==> config.mk <==
export PLATFORM = ihp-sg13g2
export DESIGN_NAME = hdmi_vid_out
export DESIGN_NICKNAME = d
export VERILOG_FILES = /design/src/rtl/hdmi_vid_pkg.sv /design/src/rtl/hdmi_vid_timing.sv /design/src/rtl/hdmi_vid_out.sv
export SDC_FILE = /design/constraint.sdc
export NUM_CORES = 1
export LEC_CHECK = 0
export ABC_AREA = 1
export BUFFER_PORTS_ARGS = -buffer_cell sg13g2_buf_2
export CORE_ASPECT_RATIO = 2
export CORE_MARGIN = 20
export CORE_UTILIZATION = 50
export DETAILED_ROUTE_END_ITERATION = 8
export GPL_ROUTABILITY_DRIVEN = 0
export HOLD_SLACK_MARGIN = 0.1
export PLACE_DENSITY = 0.76
export SYNTH_ARGS = -nofsm -noshare
export SYNTH_HDL_FRONTEND = slang
export SYNTH_SLANG_ARGS = --single-unit
export TNS_END_PERCENT = 10
==> constraint.sdc <==
create_clock -name rd_clk -period 2.3 [get_ports rd_clk]
set_input_delay 0.69 -clock rd_clk [delete_from_list [all_inputs] [get_ports rd_clk]]
set_output_delay 0.69 -clock rd_clk [all_outputs]
set_load 0.02 [all_outputs]
==> src/rtl/hdmi_vid_pkg.sv <==
// Shared types and constants for the HDMI pixel output stage.
// FSM encoding, SOF marker position and colour-bar palette.
package hdmi_vid_pkg;

  typedef enum logic [1:0] {
    ST_WAIT  = 2'd0,
    ST_ARMED = 2'd1,
    ST_RUN   = 2'd2
  } state_e;

  localparam int SOF_BIT = 24;
  localparam int RGB_W   = 24;
  localparam int N_BARS  = 8;

  localparam logic [RGB_W-1:0] BAR_WHITE   = 24'hFFFFFF;
  localparam logic [RGB_W-1:0] BAR_YELLOW  = 24'hFFFF00;
  localparam logic [RGB_W-1:0] BAR_CYAN    = 24'h00FFFF;
  localparam logic [RGB_W-1:0] BAR_GREEN   = 24'h00FF00;
  localparam logic [RGB_W-1:0] BAR_MAGENTA = 24'hFF00FF;
  localparam logic [RGB_W-1:0] BAR_RED     = 24'hFF0000;
  localparam logic [RGB_W-1:0] BAR_BLUE    = 24'h0000FF;
  localparam logic [RGB_W-1:0] BAR_BLACK   = 24'h000000;

  function automatic logic [RGB_W-1:0] bar_rgb(
    input logic [2:0] idx
  );
    logic [RGB_W-1:0] c;
    case (idx)
      3'd0:    c = BAR_WHITE;
      3'd1:    c = BAR_YELLOW;
      3'd2:    c = BAR_CYAN;
      3'd3:    c = BAR_GREEN;
      3'd4:    c = BAR_MAGENTA;
      3'd5:    c = BAR_RED;
      3'd6:    c = BAR_BLUE;
      default: c = BAR_BLACK;
    endcase
    return c;
  endfunction

endpackage

==> src/rtl/hdmi_vid_timing.sv <==
// Free-running video timing: h/v counters and raw HS/VS/DE.
// Also flags line end, frame end and the first active pixel.
module hdmi_vid_timing #(
  parameter int H_ACTIVE = 1280,
  parameter int H_FP     = 110,
  parameter int H_SYNC   = 40,
  parameter int H_BP     = 220,
  parameter int V_ACTIVE = 720,
  parameter int V_FP     = 5,
  parameter int V_SYNC   = 5,
  parameter int V_BP     = 20,
  parameter int SYNC_POL = 1,
  parameter int HW       = 12,
  parameter int VW       = 10
) (
  input  logic          clk_i,
  input  logic          rst_i,
  output logic [HW-1:0] h_cnt_o,
  output logic          de_o,
  output logic          hs_o,
  output logic          vs_o,
  output logic          first_o,
  output logic          eol_o,
  output logic          eof_o
);

  localparam int H_TOT = H_ACTIVE + H_FP + H_SYNC + H_BP;
  localparam int V_TOT = V_ACTIVE + V_FP + V_SYNC + V_BP;

  localparam logic [HW-1:0] H_LAST = HW'(H_TOT - 1);
  localparam logic [HW-1:0] H_ACT  = HW'(H_ACTIVE);
  localparam logic [HW-1:0] HS_BEG = HW'(H_ACTIVE + H_FP);
  localparam logic [HW-1:0] HS_END = HW'(H_ACTIVE + H_FP + H_SYNC);

  localparam logic [VW-1:0] V_LAST = VW'(V_TOT - 1);
  localparam logic [VW-1:0] V_ACT  = VW'(V_ACTIVE);
  localparam logic [VW-1:0] VS_BEG = VW'(V_ACTIVE + V_FP);
  localparam logic [VW-1:0] VS_END = VW'(V_ACTIVE + V_FP + V_SYNC);

  localparam logic POL_INV = (SYNC_POL == 0);

  logic [HW-1:0] h_cnt_q, h_cnt_d;
  logic [VW-1:0] v_cnt_q, v_cnt_d;
  logic          hs_raw, vs_raw;

  assign eol_o = (h_cnt_q == H_LAST);
  assign eof_o = eol_o && (v_cnt_q == V_LAST);

  always_comb begin
    h_cnt_d = h_cnt_q + HW'(1);
    v_cnt_d = v_cnt_q;
    if (eol_o) begin
      h_cnt_d = '0;
      v_cnt_d = (v_cnt_q == V_LAST) ? '0 : v_cnt_q + VW'(1);
    end
  end

  always_ff @(posedge clk_i or posedge rst_i) begin
    if (rst_i) begin
      h_cnt_q <= '0;
      v_cnt_q <= '0;
    end else begin
      h_cnt_q <= h_cnt_d;
      v_cnt_q <= v_cnt_d;
    end
  end

  assign hs_raw = (h_cnt_q >= HS_BEG) && (h_cnt_q < HS_END);
  assign vs_raw = (v_cnt_q >= VS_BEG) && (v_cnt_q < VS_END);

  assign h_cnt_o = h_cnt_q;
  assign de_o    = (h_cnt_q < H_ACT) && (v_cnt_q < V_ACT);
  assign hs_o    = hs_raw ^ POL_INV;
  assign vs_o    = vs_raw ^ POL_INV;
  assign first_o = (h_cnt_q == '0) && (v_cnt_q == '0);

endmodule

==> src/rtl/hdmi_vid_out.sv <==
// HDMI pixel stage: SOF-aligned FIFO pop, registered RGB/HS/VS/DE.
// Define HDMI_COLORBAR_EN to show colour bars while not streaming.
module hdmi_vid_out
  import hdmi_vid_pkg::*;
#(
  parameter int          H_ACTIVE = 1280,
  parameter int          H_FP     = 110,
  parameter int          H_SYNC   = 40,
  parameter int          H_BP     = 220,
  parameter int          V_ACTIVE = 720,
  parameter int          V_FP     = 5,
  parameter int          V_SYNC   = 5,
  parameter int          V_BP     = 20,
  parameter int          SYNC_POL = 1,
  parameter logic [23:0] FILL_RGB = 24'h000000
) (
  input  logic        rd_clk,
  input  logic        rd_rst,
  input  logic        rd_vld,
  input  logic [31:0] rd_data,
  output logic        rd_en,
  output logic        vid_hs,
  output logic        vid_vs,
  output logic        vid_de,
  output logic [23:0] vid_rgb,
  output logic        frame_start,
  output logic        uflow,
  output logic [15:0] uflow_cnt
);

  localparam int H_TOT = H_ACTIVE + H_FP + H_SYNC + H_BP;
  localparam int V_TOT = V_ACTIVE + V_FP + V_SYNC + V_BP;
  localparam int HW    = $clog2(H_TOT + 1);
  localparam int VW    = $clog2(V_TOT + 1);

  localparam logic POL_INV = (SYNC_POL == 0);

  logic [HW-1:0]    h_cnt;
  logic             de, hs, vs;
  logic             first, eol, eof;
  logic             sof, err;
  logic [RGB_W-1:0] idle_px;
  logic             unused_ok;

  state_e           state_q, state_d;
  logic             hs_q, vs_q, de_q;
  logic [RGB_W-1:0] rgb_q, rgb_d;
  logic             fs_q, fs_d;
  logic             uflow_q, uflow_d;
  logic [15:0]      cnt_q, cnt_d;

  hdmi_vid_timing #(
    .H_ACTIVE (H_ACTIVE),
    .H_FP     (H_FP),
    .H_SYNC   (H_SYNC),
    .H_BP     (H_BP),
    .V_ACTIVE (V_ACTIVE),
    .V_FP     (V_FP),
    .V_SYNC   (V_SYNC),
    .V_BP     (V_BP),
    .SYNC_POL (SYNC_POL),
    .HW       (HW),
    .VW       (VW)
  ) u_timing (
    .clk_i   (rd_clk),
    .rst_i   (rd_rst),
    .h_cnt_o (h_cnt),
    .de_o    (de),
    .hs_o    (hs),
    .vs_o    (vs),
    .first_o (first),
    .eol_o   (eol),
    .eof_o   (eof)
  );

  assign sof = rd_data[SOF_BIT];

`ifdef HDMI_COLORBAR_EN
  localparam int AW = $clog2(H_ACTIVE + 8) + 1;
  localparam logic [HW-1:0] H_ACT_M1 = HW'(H_ACTIVE - 1);

  // acc tracks h*8 mod H_ACTIVE so the bar index needs no divider
  logic [AW-1:0] acc_q, acc_d, acc_step;
  logic [2:0]    bar_q, bar_d;

  always_comb begin
    acc_d    = acc_q;
    bar_d    = bar_q;
    acc_step = acc_q + AW'(8);
    if (eol) begin
      acc_d = '0;
      bar_d = '0;
    end else if (h_cnt < H_ACT_M1) begin
      if (acc_step >= AW'(H_ACTIVE)) begin
        acc_d = acc_step - AW'(H_ACTIVE);
        bar_d = bar_q + 3'd1;
      end else begin
        acc_d = acc_step;
      end
    end
  end

  always_ff @(posedge rd_clk or posedge rd_rst) begin
    if (rd_rst) begin
      acc_q <= '0;
      bar_q <= '0;
    end else begin
      acc_q <= acc_d;
      bar_q <= bar_d;
    end
  end

  assign idle_px   = bar_rgb(bar_q);
  assign unused_ok = ^rd_data[31:25];
`else
  assign idle_px   = FILL_RGB;
  assign unused_ok = ^{rd_data[31:25], h_cnt, eol};
`endif

  always_comb begin
    state_d = state_q;
    rd_en   = 1'b0;
    err     = 1'b0;
    case (state_q)
      ST_WAIT: begin
        rd_en = rd_vld && !sof;
        if (rd_vld && sof) state_d = ST_ARMED;
      end
      // enter RUN as the counters wrap so RUN owns pixel (0,0)
      ST_ARMED: begin
        if (eof) state_d = ST_RUN;
      end
      ST_RUN: begin
        if (de) begin
          if (!rd_vld || (sof != first)) begin
            err     = 1'b1;
            state_d = ST_WAIT;
          end else begin
            rd_en = 1'b1;
          end
        end
      end
      default: state_d = ST_WAIT;
    endcase
    if (rd_rst) rd_en = 1'b0;
  end

  always_comb begin
    rgb_d = '0;
    if (de) begin
      if (state_q != ST_RUN) rgb_d = idle_px;
      else if (err)          rgb_d = FILL_RGB;
      else                   rgb_d = rd_data[RGB_W-1:0];
    end
    fs_d    = first && (state_q == ST_RUN) && !err;
    uflow_d = uflow_q || err;
    cnt_d   = cnt_q;
    if (err && (cnt_q != 16'hFFFF)) cnt_d = cnt_q + 16'd1;
  end

  always_ff @(posedge rd_clk or posedge rd_rst) begin
    if (rd_rst) begin
      state_q <= ST_WAIT;
      hs_q    <= POL_INV;
      vs_q    <= POL_INV;
      de_q    <= 1'b0;
      rgb_q   <= '0;
      fs_q    <= 1'b0;
      uflow_q <= 1'b0;
      cnt_q   <= '0;
    end else begin
      state_q <= state_d;
      hs_q    <= hs;
      vs_q    <= vs;
      de_q    <= de;
      rgb_q   <= rgb_d;
      fs_q    <= fs_d;
      uflow_q <= uflow_d;
      cnt_q   <= cnt_d;
    end
  end

  assign vid_hs      = hs_q;
  assign vid_vs      = vs_q;
  assign vid_de      = de_q;
  assign vid_rgb     = rgb_q;
  assign frame_start = fs_q;
  assign uflow       = uflow_q;
  assign uflow_cnt   = cnt_q;

endmodule

==> results.md, run 1 <==
- CP Data Required Time: around 1.6 ns
- Initial core utilization: 52.1%
- Metal4 WL: between 400 and 500 um
- Transition time at the pin with the least slew margin: 0.335 ns
- Metal2 wire length: between 6 and 7 mm
- Share of the cycle needed by the critical path after routing: approximately 92%
- Count of unresolved DRC violations after routing: 0
- Upper clock frequency limit: 470 MHz
- Bufs on Longest Clock Path: 2
- Distinct cell type count of the synthesized netlist: 24
- TritonCTS Sinks: 68
- Wire length of the first global-routing pass: 16.8 mm
- Number of buffers and inverters on the critical path: 2
- Worst slew margin relative to its limit: between 80% and 90%
- CTS tree: done
- Arrival @ worst endpoint: 1.44 ns
- Die ar.: about 0.022 mm2
- Main area contributors after synthesis: dfrbpq_1 60%, nand2_1 6.7%, nor2b_1 5.1%
- Worst Clk Skew: a little under 0.01 ns
- RSZ-0062 raised after global routing: false
- Crit path max-delay cell type: dfrbpq_1
- Via-per-instance ratio: about 5.7
- Metal3 Use GR: under 10%
- Family of cells with the greatest summed delay on the critical path: simple AND/OR/NAND/NOR gates
- Share of cell area taken by muxes after synthesis: 0%
- Overflow after GRT: 0
- Net Count, Synth: ~360
- #FFs+latches synth: 68
- Initial antenna violation count: 0
- Pins over their fanout limit: 1
- Reported leakage power: 0.274 uW
- Clock root buffer master: buf_8
- Post-synthesis sequential area ratio: 60.2%
- Placeable Area: 0.0106 mm2
- Slowest stage delay, CP: about 0.19 ns
- Wire length per cell after detailed routing: roughly 25 um
- Port Buffers: 73
- Simple-gate share of the synthesized area: a little over a quarter
- Via count of the first global-routing pass: 2,400
- Worst supply voltage drop on vdd: 2.25 mV
- Antenna diode count: 0
- Final Total Pwr: a little over 3000 uW
- Routed length on Metal3: 3.87 mm
- Clk pin slew, worst setup/hold paths: 0.03 ns
- Category of the most critical setup path: reg -> out
- Total number of placement rows: 38
- Failing checks: fanout limit
- Top-area cell type share of the netlist area: ~60%
- H-tree Lvls: 4
- Most common cell after layout, fill and taps aside: buf_2
- Share of the synthesized netlist area taken by xor and xnor gates: roughly 3.7%
- Global route hottest layer: Metal2
- Avg Cell Area, Syn: around 17 um2
- Highest fanout seen on the critical path: 4
- Largest area contributor in the netlist: dfrbpq_1
- Num CTS Buffers: 17
- Main combinational cell family by area after synthesis: simple AND/OR/NAND/NOR gates
- Pin count of the biggest net entering global routing: 17
- Pwr Density: approximately 440 mW/mm2
- Layout Nets: approximately 470
- Final setup vio count: 0
- Die outline height: about 190 um
- Insertion delay to the later sink of the worst-skew pair: 0.29 ns
- Num tapcells: 0
- Chip Width: roughly 110 um
- Number of warning messages in the yosys log: 1
- CP Launch Type: flop
- DRC violation total after the first TritonRoute iteration: between 200 and 250
- Drt pass-1 iters: 4
- HPWL after detailed placement: slightly below 8 mm
- Aggregate global-route resource usage: 7.27%
- Netlist area before placement: between 0.005 and 0.006 mm2
- Metal4 routing resource usage after global routing: 0%
- Final hold violations: 0
- CP endpoint kind: primary output
- Total via count in the routed design: 2,496
- Top library cells by usage in the layout, fill and taps aside: 73 x buf_2, 68 x dfrbpq_1, 50 x nand2_1
- Maxcap violations: 0
- Ratio of cells with drive above 1 in the final layout: 23.0%
- Worst min-delay path class: reg -> reg
- Most common flop cell mapped by yosys: dfrbpq_1
- Area added between synthesis and finish: 28.2%
- Worst-path cell chain: inv_1, nand2b_1, nor4_1, nand4_1, nand2_1, nand2_1, nor2_2, nand2b_1, a21oi_1, buf_2
- Final min period: 2.13 ns
- Final number of max-transition violations: 0
- Overall routed net length: roughly 11 mm
- Synth Instances: 324
- Total Neg Setup Slack: 0 ns
- Remaining number of nets flagged by the antenna check after routing: 0
- Result of the run: complete, but fails checks
- Top-level I/O count: 81
- Post-synthesis compound-gate area fraction: under 10%
- Metal2 Usage GRT: a little over a fifth
-- metrics by stage --
| step | cells | hold WS (ns) | utilization (%) | area, um2 | worst slack, ns |
|---|---|---|---|---|---|
| finish | 440 | 0.295 | 66.8 | 7090 | 0.173 |
| global route | 440 | 0.316 | 66.8 | 7090 | 0.00534 |
| CTS | 439 | 0.304 | 66.6 | 7070 | 0.0244 |
| detailed placement | 409 | 0.289 | 58.9 | 6250 | 0.243 |
| global placement | 409 | 0.277 | 58.9 | 6250 | 0.263 |
| floorplan | 324 | 0.270 | - | 5530 | 0.214 |
-- worst reg2reg max path, stage delays in order (launching register included) --
cell and delay [ns]:
dfrbpq_1 0.24, nand2_2 0.10, nor3_2 0.11, nand4_1 0.23, nor3_2 0.19, nand3_1 0.23, nor3_2 0.17, nand3_1 0.17
buf_1 0.17, buf_1 0.17, nand3_1 0.08, nand2_1 0.07
-- layer usage --
| layer | share of wire, % | up-vias |
|---|---|---|
| Metal1 | - | 1326 |
| Metal3 | 36 | 67 |
| Metal5 | 0.17 | - |
| Metal2 | 60 | 1100 |
| Metal4 | 3.9 | 3 |
-- where the power goes --
part	internal (uW)	switching, uW
Clock	1050	414
Combinational	26.1	26.1
Sequential	1590	1.04
-- flip-flops by register name (all words and copies together) (netlist names) --
name	count
frame_start	1
state_q	2
u_timing.h_cnt_o	11
u_timing.v_cnt_q	10
uflow	1
uflow_cnt	16
vid_de	1
vid_hs	1
vid_rgb	24
vid_vs	1
-- synth_stat cells, types with 3 or more instances --
cell type	count
a21oi_1	11
a22oi_1	3
buf_1	4
dfrbpq_1	68
inv_1	38
nand2_1	51
nand2_2	3
nand2b_1	4
nand3_1	24
nand4_1	3
nor2_1	28
nor2b_1	31
nor3_1	11
nor3_2	3
nor4_1	9
o21ai_1	11
xnor2_1	9
xor2_1	5
-- cell families (layout without fill, tap and decap cells) --
kind of cell              count (synthesis)  after routing
AOI/OAI and AO/OA                        25             25
buffers and inverters                    45            161
DFF                                      68             68
and+or+nand+nor                         172            172
xor gates and xnor gates                 14             14
-- layout make-up --
cell class              instances  area, um2
fillers                       491       3530
flip-flops and latches         68       3330
multi-input cells             211       1920
repair buffers                 94        815
clock buffers                  17        749
inverters                      38        210
clock inverters                12       65.3
-- repair_timing --
| item | in CTS | in global routing |
|---|---|---|
| hold endpoints to repair | 0 | 0 |
| setup endpoints to repair | 1 | 1 |
| cloned | 0 | 0 |
| setup buffers | 1 | 1 |
| hold buffers | 0 | 0 |
| gates resized for setup | 0 | 4 |
-- final timing paths --
path	startpoint	to	slack (ns)	depth (start not counted)
setup / recovery	u_timing.v_cnt_q[4]	rd_en	0.17	10
max in group asynchronous	rd_rst	uflow_cnt[11]	1.06	4
setup reg to reg	uflow_cnt[0]	uflow_cnt[2]	0.25	11
hold / removal	uflow	uflow	0.29	1
min in group asynchronous	rd_rst	vid_rgb[12]	0.69	2
hold reg to reg	uflow	uflow	0.29	1
Note: power is estimated with default switching activity, not from simulation.
==> inputs of run 2 (changes only) <==
- CORE_MARGIN: 20 -> unset
- clock period: 2.3 -> 2.6 ns (I/O delays scaled with it)
==> results.md, run 2 (synthesis results as in run 1) <==
- Overflow after GRT: 0
- Startpoint of the most critical setup path: u_timing.h_cnt_o[9]
- Clk pin slew, worst setup/hold paths: ~0.030 ns
- Hold-critical path depth: 1
- Placed Cells: between 400 and 500
- Port Buffers: between 70 and 80
- Area post-placement: 0.00624 mm2
- Failing checks: fanout limit
- Top routing layer used: Metal4
- Num tapcells: 0
- Num CTS Buffers: 17
- Clock root buffer master: buf_8
- Number of buffers inserted by hold repair at cts: 0
- Worst slew margin relative to its limit: between 80 and 90%
- Pin count of the biggest net entering global routing: 17
- Final hold violations: 0
- Wire length of the first global-routing pass: 16.3 mm
- Initial antenna violation count: 0
- Final setup vio count: 0
- Reported leakage power: 0.274 uW
- Maxcap violations: 0
- Remaining number of nets flagged by the antenna check after routing: 0
- Worst Clk Skew: between 0.005 and 0.006 ns
- Wire length per cell after detailed routing: roughly 23 um
- Final min period: 2.37 ns
- Total number of placement rows: 38
- Layout Cells excl Fill: approximately 440
- Origin of the worst min-delay path: uflow
- Worst min-delay path class: reg -> reg
- Top-level I/O count: 81
- Cells resized by post-CTS repair: 0
- Drt pass-1 iters: 4
- Arrival @ worst endpoint: ~1.6 ns
- Metal2 wire length: between 6 and 7 mm
- Layout Nets: 462
- Flip-flop count of the largest register after layout: 24
- Reg2Reg Launch Point: uflow_cnt[0]
- Total setup buffers inserted after CTS: 0
- CTS tree: done
- DRC violation total after the first TritonRoute iteration: about 110
- Pwr Density: a little under 400 mW/mm2
- Final number of max-transition violations: 0
- TritonCTS Sinks: about 70
- Die outline height: approximately 180 um
- Worst supply voltage drop on vdd: around 3.3 mV
- Overall routed net length: between 10 and 15 mm
- Category of the most critical setup path: reg -> out
- Die ar.: ~0.02 mm2
- Total via count in the routed design: around 2,400
- Initial core utilization: 52.1%
- CP endpoint kind: primary output
- Post-layout instance area: roughly 0.007 mm2
- RSZ-0062 raised after global routing: false
- Antenna diode count: 0
- Share of the cycle needed by the critical path after routing: 91.0%
- HPWL after detailed placement: about 8.0 mm
- Result of the run: complete, but fails checks
- H-tree Lvls: 4
- Via count of the first global-routing pass: 2,359
- Chip Width: about 110 um
- Via-per-instance ratio: around 5.5
- Bufs on Longest Clock Path: 2
- Upper clock frequency limit: around 420 MHz
- CP Data Required Time: 1.82 ns
- Metal4 WL: ~420 um
- CP Launch Type: flop
- Pins over their fanout limit: 1
- Area added between synthesis and finish: 27.7%
- Ratio of cells with drive above 1 in the final layout: roughly 22%
- Most common cell after layout, fill and taps aside: buf_2
- Aggregate global-route resource usage: roughly 7.5%
- Placeable Area: between 0.01 and 0.015 mm2
- Routed length on Metal3: 3.52 mm
- Highest fanout seen on the critical path: 6
- Count of unresolved DRC violations after routing: 0
- Insertion delay to the later sink of the worst-skew pair: approximately 0.29 ns
- Transition time at the pin with the least slew margin: ~0.32 ns
- R2r worst-path depth: 11
- Total Neg Setup Slack: 0 ns
- Top library cells by usage in the layout, fill and taps aside: 73 x buf_2, 68 x dfrbpq_1, 51 x nand2_1
[run 2: cell count changes in the layout (fill, tap and decap cells not counted)]
cell,change
buf_1,-3
inv_1,+2
inv_2,-2
nand2_1,+1
nand2_2,-1
nand2b_1,-1
nand2b_2,+1
nor2_1,+1
nor2_2,-1
[run 2: worst paths after layout]
| kind | endpoint | slack (ns) |
|---|---|---|
| setup / recovery | rd_en | 0.23 |
| hold / removal | uflow | 0.28 |
| setup reg to reg | uflow_cnt[13] | 0.42 |
| hold reg to reg | uflow | 0.28 |
| max in group asynchronous | u_timing.h_cnt_o[4] | 1.23 |
| min in group asynchronous | vid_rgb[23] | 0.84 |
[run 2: layout make-up]
| class | count | area, um2 |
|---|---|---|
| Fill cell | 501 | 3560 |
| Multi-Input combinational cell | 211 | 1920 |
| Timing Repair Buffer | 91 | 793 |
| Inverter | 38 | 207 |
| Clock buffer | 17 | 749 |
| Clock inverter | 12 | 65.3 |
| Sequential cell | 68 | 3330 |
[run 2: through the flow]
stage,power [uW],setup WS (ns),util (%),hold slack [ns]
floorplan,1450,0.424,-,0.270
global placement,1460,0.362,58.8,0.276
detailed placement,1470,0.363,58.8,0.276
CTS,2760,0.155,66.5,0.286
global route,2800,0.0412,66.5,0.307
finish,2750,0.233,66.5,0.284
[run 2: routing by layer]
metal / global-route usage, % / vias up
Metal1: - / 1316
Metal2: 23.4 / 1027
Metal3: 8.60 / 67
Metal4: 0.194 / 0
Metal5: 0 / -
[run 2: critical path, cell delays in order, from the launching register on]
cell	delay, ns
dfrbpq_1	0.18
inv_1	0.08
nand2_1	0.10
nor4_1	0.17
nand4_1	0.18
nand2_1	0.07
nand2_1	0.05
nor2_1	0.13
nand2b_2	0.12
a21oi_1	0.09
buf_2	0.12
[run 2: power breakdown]
| group | switching (uW) | internal, uW |
|---|---|---|
| clock network | 362 | 932 |
| registers | 0.807 | 1410 |
| logic | 23.1 | 23.0 |
==> inputs of run 3 (changes only) <==
- ABC_AREA: 1 -> unset
==> results.md, run 3 <==
- Result of the run: complete, but fails checks
- Failing checks: fanout limit
- Ratio of cells with drive above 1 in the final layout: around a quarter
- Avg Cell Area, Syn: between 15 and 20 um2
- Overflow after GRT: 0
- CTS tree: done
- Post-layout instance area: between 0.007 and 0.008 mm2
- CP Data Required Time: about 1.8 ns
- Worst supply voltage drop on vdd: around 1.9 mV
- Most used standard cells in the synthesized netlist: 68 x dfrbpq_1, 30 x and2_1, 27 x nand2_1, 21 x xnor2_1, 19 x nor2_1
- Die outline height: approximately 180 um
- Arrival @ worst endpoint: 1.49 ns
- Cells resized by post-CTS repair: 0
- Remaining number of nets flagged by the antenna check after routing: 0
- Routed length on Metal3: 3.16 mm
- Area post-placement: between 0.006 and 0.007 mm2
- Share of the synthesized netlist area taken by xor and xnor gates: between 7 and 8%
- Worst-path cell chain: nor4_1, nand4_1, nor2_1, nand2_1, mux2_1, nor4_1, buf_2
- Simple-gate share of the synthesized area: a little under a quarter
- Initial core utilization: about half
- Highest fanout seen on the critical path: 7
- R2r worst-path depth: 8
- Final min period: 2.27 ns
- Net Count, Synth: around 320
- Share of the cycle needed by the critical path after routing: 87.3%
- CP Launch Type: flop
- Dominant cell type by count on the critical path: nor4_1
- Die ar.: a little over 0.02 mm2
- CP endpoint kind: primary output
- Bufs on Longest Clock Path: 2
- Insertion delay to the later sink of the worst-skew pair: around 0.3 ns
- Final number of max-transition violations: 0
- Worst min-delay path class: reg -> reg
- Post-synthesis compound-gate area fraction: just under 5%
- Hold-critical path depth: 1
- Via count of the first global-routing pass: 2,243
- Number of buffers inserted by hold repair at cts: 0
- TritonCTS Sinks: between 60 and 70
- Reported leakage power: about 0.30 uW
- Pins over their fanout limit: 1
- Netlist area before placement: between 0.005 and 0.006 mm2
- Total setup buffers inserted after CTS: 0
- Aggregate global-route resource usage: approximately 7.5%
- H-tree Lvls: 4
- RSZ-0062 raised after global routing: false
- Clk pin slew, worst setup/hold paths: about 0.030 ns
- Placeable Area: 0.0109 mm2
- Maxcap violations: 0
- Number of warning messages in the yosys log: 1
- Worst Clk Skew: around 0.015 ns
- Num tapcells: 0
- Synth Instances: 284
- Distinct cell type count of the synthesized netlist: 34
- Most repeated cell in the gate-level netlist after synthesis: dfrbpq_1
- Port Buffers: 73
- Worst slew margin relative to its limit: 83.6%
- Area added between synthesis and finish: 26.6%
- Instance count on the critical path: 7
- Pwr Density: about 390 mW/mm2
- Top-area cell type share of the netlist area: between 50% and 60%
- Final WS setup: 0.329 ns
- Overall routed net length: roughly 10 mm
- Total via count in the routed design: between 2,000 and 2,500
- Main area contributors after synthesis: dfrbpq_1 60%, xnor2_1 5.5%, and2_1 4.9%
- Total Neg Setup Slack: 0 ns
- Drt pass-1 iters: 4
- Total number of placement rows: 39
- Via-per-instance ratio: 5.82
- Transition time at the pin with the least slew margin: between 0.4 and 0.5 ns
- Wire length per cell after detailed routing: between 20 and 30 um
- Initial antenna violation count: 0
- Post-synthesis sequential area ratio: around three fifths
- Count of unresolved DRC violations after routing: 0
- Slowest stage delay, CP: 0.23 ns
- HPWL after detailed placement: a little under 8 mm
- Chip Width: approximately 110 um
- Worst setup timing slack at the placement stage: 0.542 ns
- Upper clock frequency limit: 440 MHz
- Top-level I/O count: slightly above 80
- Crit path max-delay cell type: dfrbpq_1
- Number of buffers and inverters on the critical path: 1
- Final hold violations: 0
- DRC violation total after the first TritonRoute iteration: 97
- #FFs+latches synth: between 60 and 70
- Most common cell after layout, fill and taps aside: buf_2
- Flip-flop count of the largest register after layout: 24
- Top library cells by usage in the layout, fill and taps aside: 73 x buf_2, 68 x dfrbpq_1, 30 x and2_1
- Largest area contributor in the netlist: dfrbpq_1
- Antenna diode count: 0
- Family of cells with the greatest summed delay on the critical path: simple AND/OR/NAND/NOR gates
- Metal2 wire length: a little under 7 mm
- Final setup vio count: 0
- Most common flop cell mapped by yosys: dfrbpq_1
- Main combinational cell family by area after synthesis: simple AND/OR/NAND/NOR gates
- Metal4 WL: 302 um
- Wire length of the first global-routing pass: between 15 and 20 mm
- Pin count of the biggest net entering global routing: 17
- Num CTS Buffers: 17
- Share of cell area taken by muxes after synthesis: 1.34%
- Layout Nets: between 400 and 500
- Clock root buffer master: buf_8
- Category of the most critical setup path: reg -> out
## run 3: worst paths after layout
kind / slack (ns) / from / to
worst max-delay path: 0.33 / u_timing.h_cnt_o[0] / rd_en
worst max register to register: 0.93 / u_timing.h_cnt_o[0] / vid_rgb[18]
worst min register to register: 0.28 / uflow / uflow
min in group asynchronous: 0.79 / rd_rst / uflow_cnt[11]
max in group asynchronous: 1.26 / rd_rst / u_timing.v_cnt_q[9]
worst min-delay path: 0.28 / uflow / uflow
## run 3: per-layer routing
metal / global-route usage [%] / up-vias / share of wire [%]
Metal2: 24.0 / 1037 / 66
Metal1: - / 1232 / -
Metal3: 8.14 / 41 / 31
Metal5: 0 / - / 0
Metal4: 0.268 / 0 / 2.9
## run 3: where the power goes
| part | internal (uW) | switching [uW] | total (uW) |
|---|---|---|---|
| Sequential | 1410 | 6.12 | 1420 |
| Combinational | 22.0 | 29.7 | 51.7 |
| Clock | 933 | 366 | 1300 |
## run 3: per-stage QoR
| stage | instances | hold WS [ns] | util [%] | power [uW] |
|---|---|---|---|---|
| final | 397 | 0.278 | 64.5 | 2770 |
| after global routing | 397 | 0.296 | 64.5 | 2830 |
| after CTS | 397 | 0.282 | 64.5 | 2780 |
| after detailed placement | 368 | 0.275 | 57.1 | 1480 |
| after global placement | 368 | 0.273 | 57.1 | 1480 |
| after floorplan | 284 | 0.266 | - | 1450 |
## run 3: cell type report
type	instances	area, um2
sequential	68	3330
multi-input combinational	195	2020
clock buffer	17	749
clock inverter	12	65.3
fill	506	3860
timing repair buffer	91	793
inverter	14	76.2
## run 3: kinds of logic after synthesis
| kind of cell | count (synthesis) |
|---|---|
| multiplexers | 4 |
| XOR/XNOR | 27 |
| AO/OA/AOI/OAI | 28 |
| buffers and inverters | 21 |
| flip-flops | 68 |
| AND/OR/NAND/NOR | 136 |
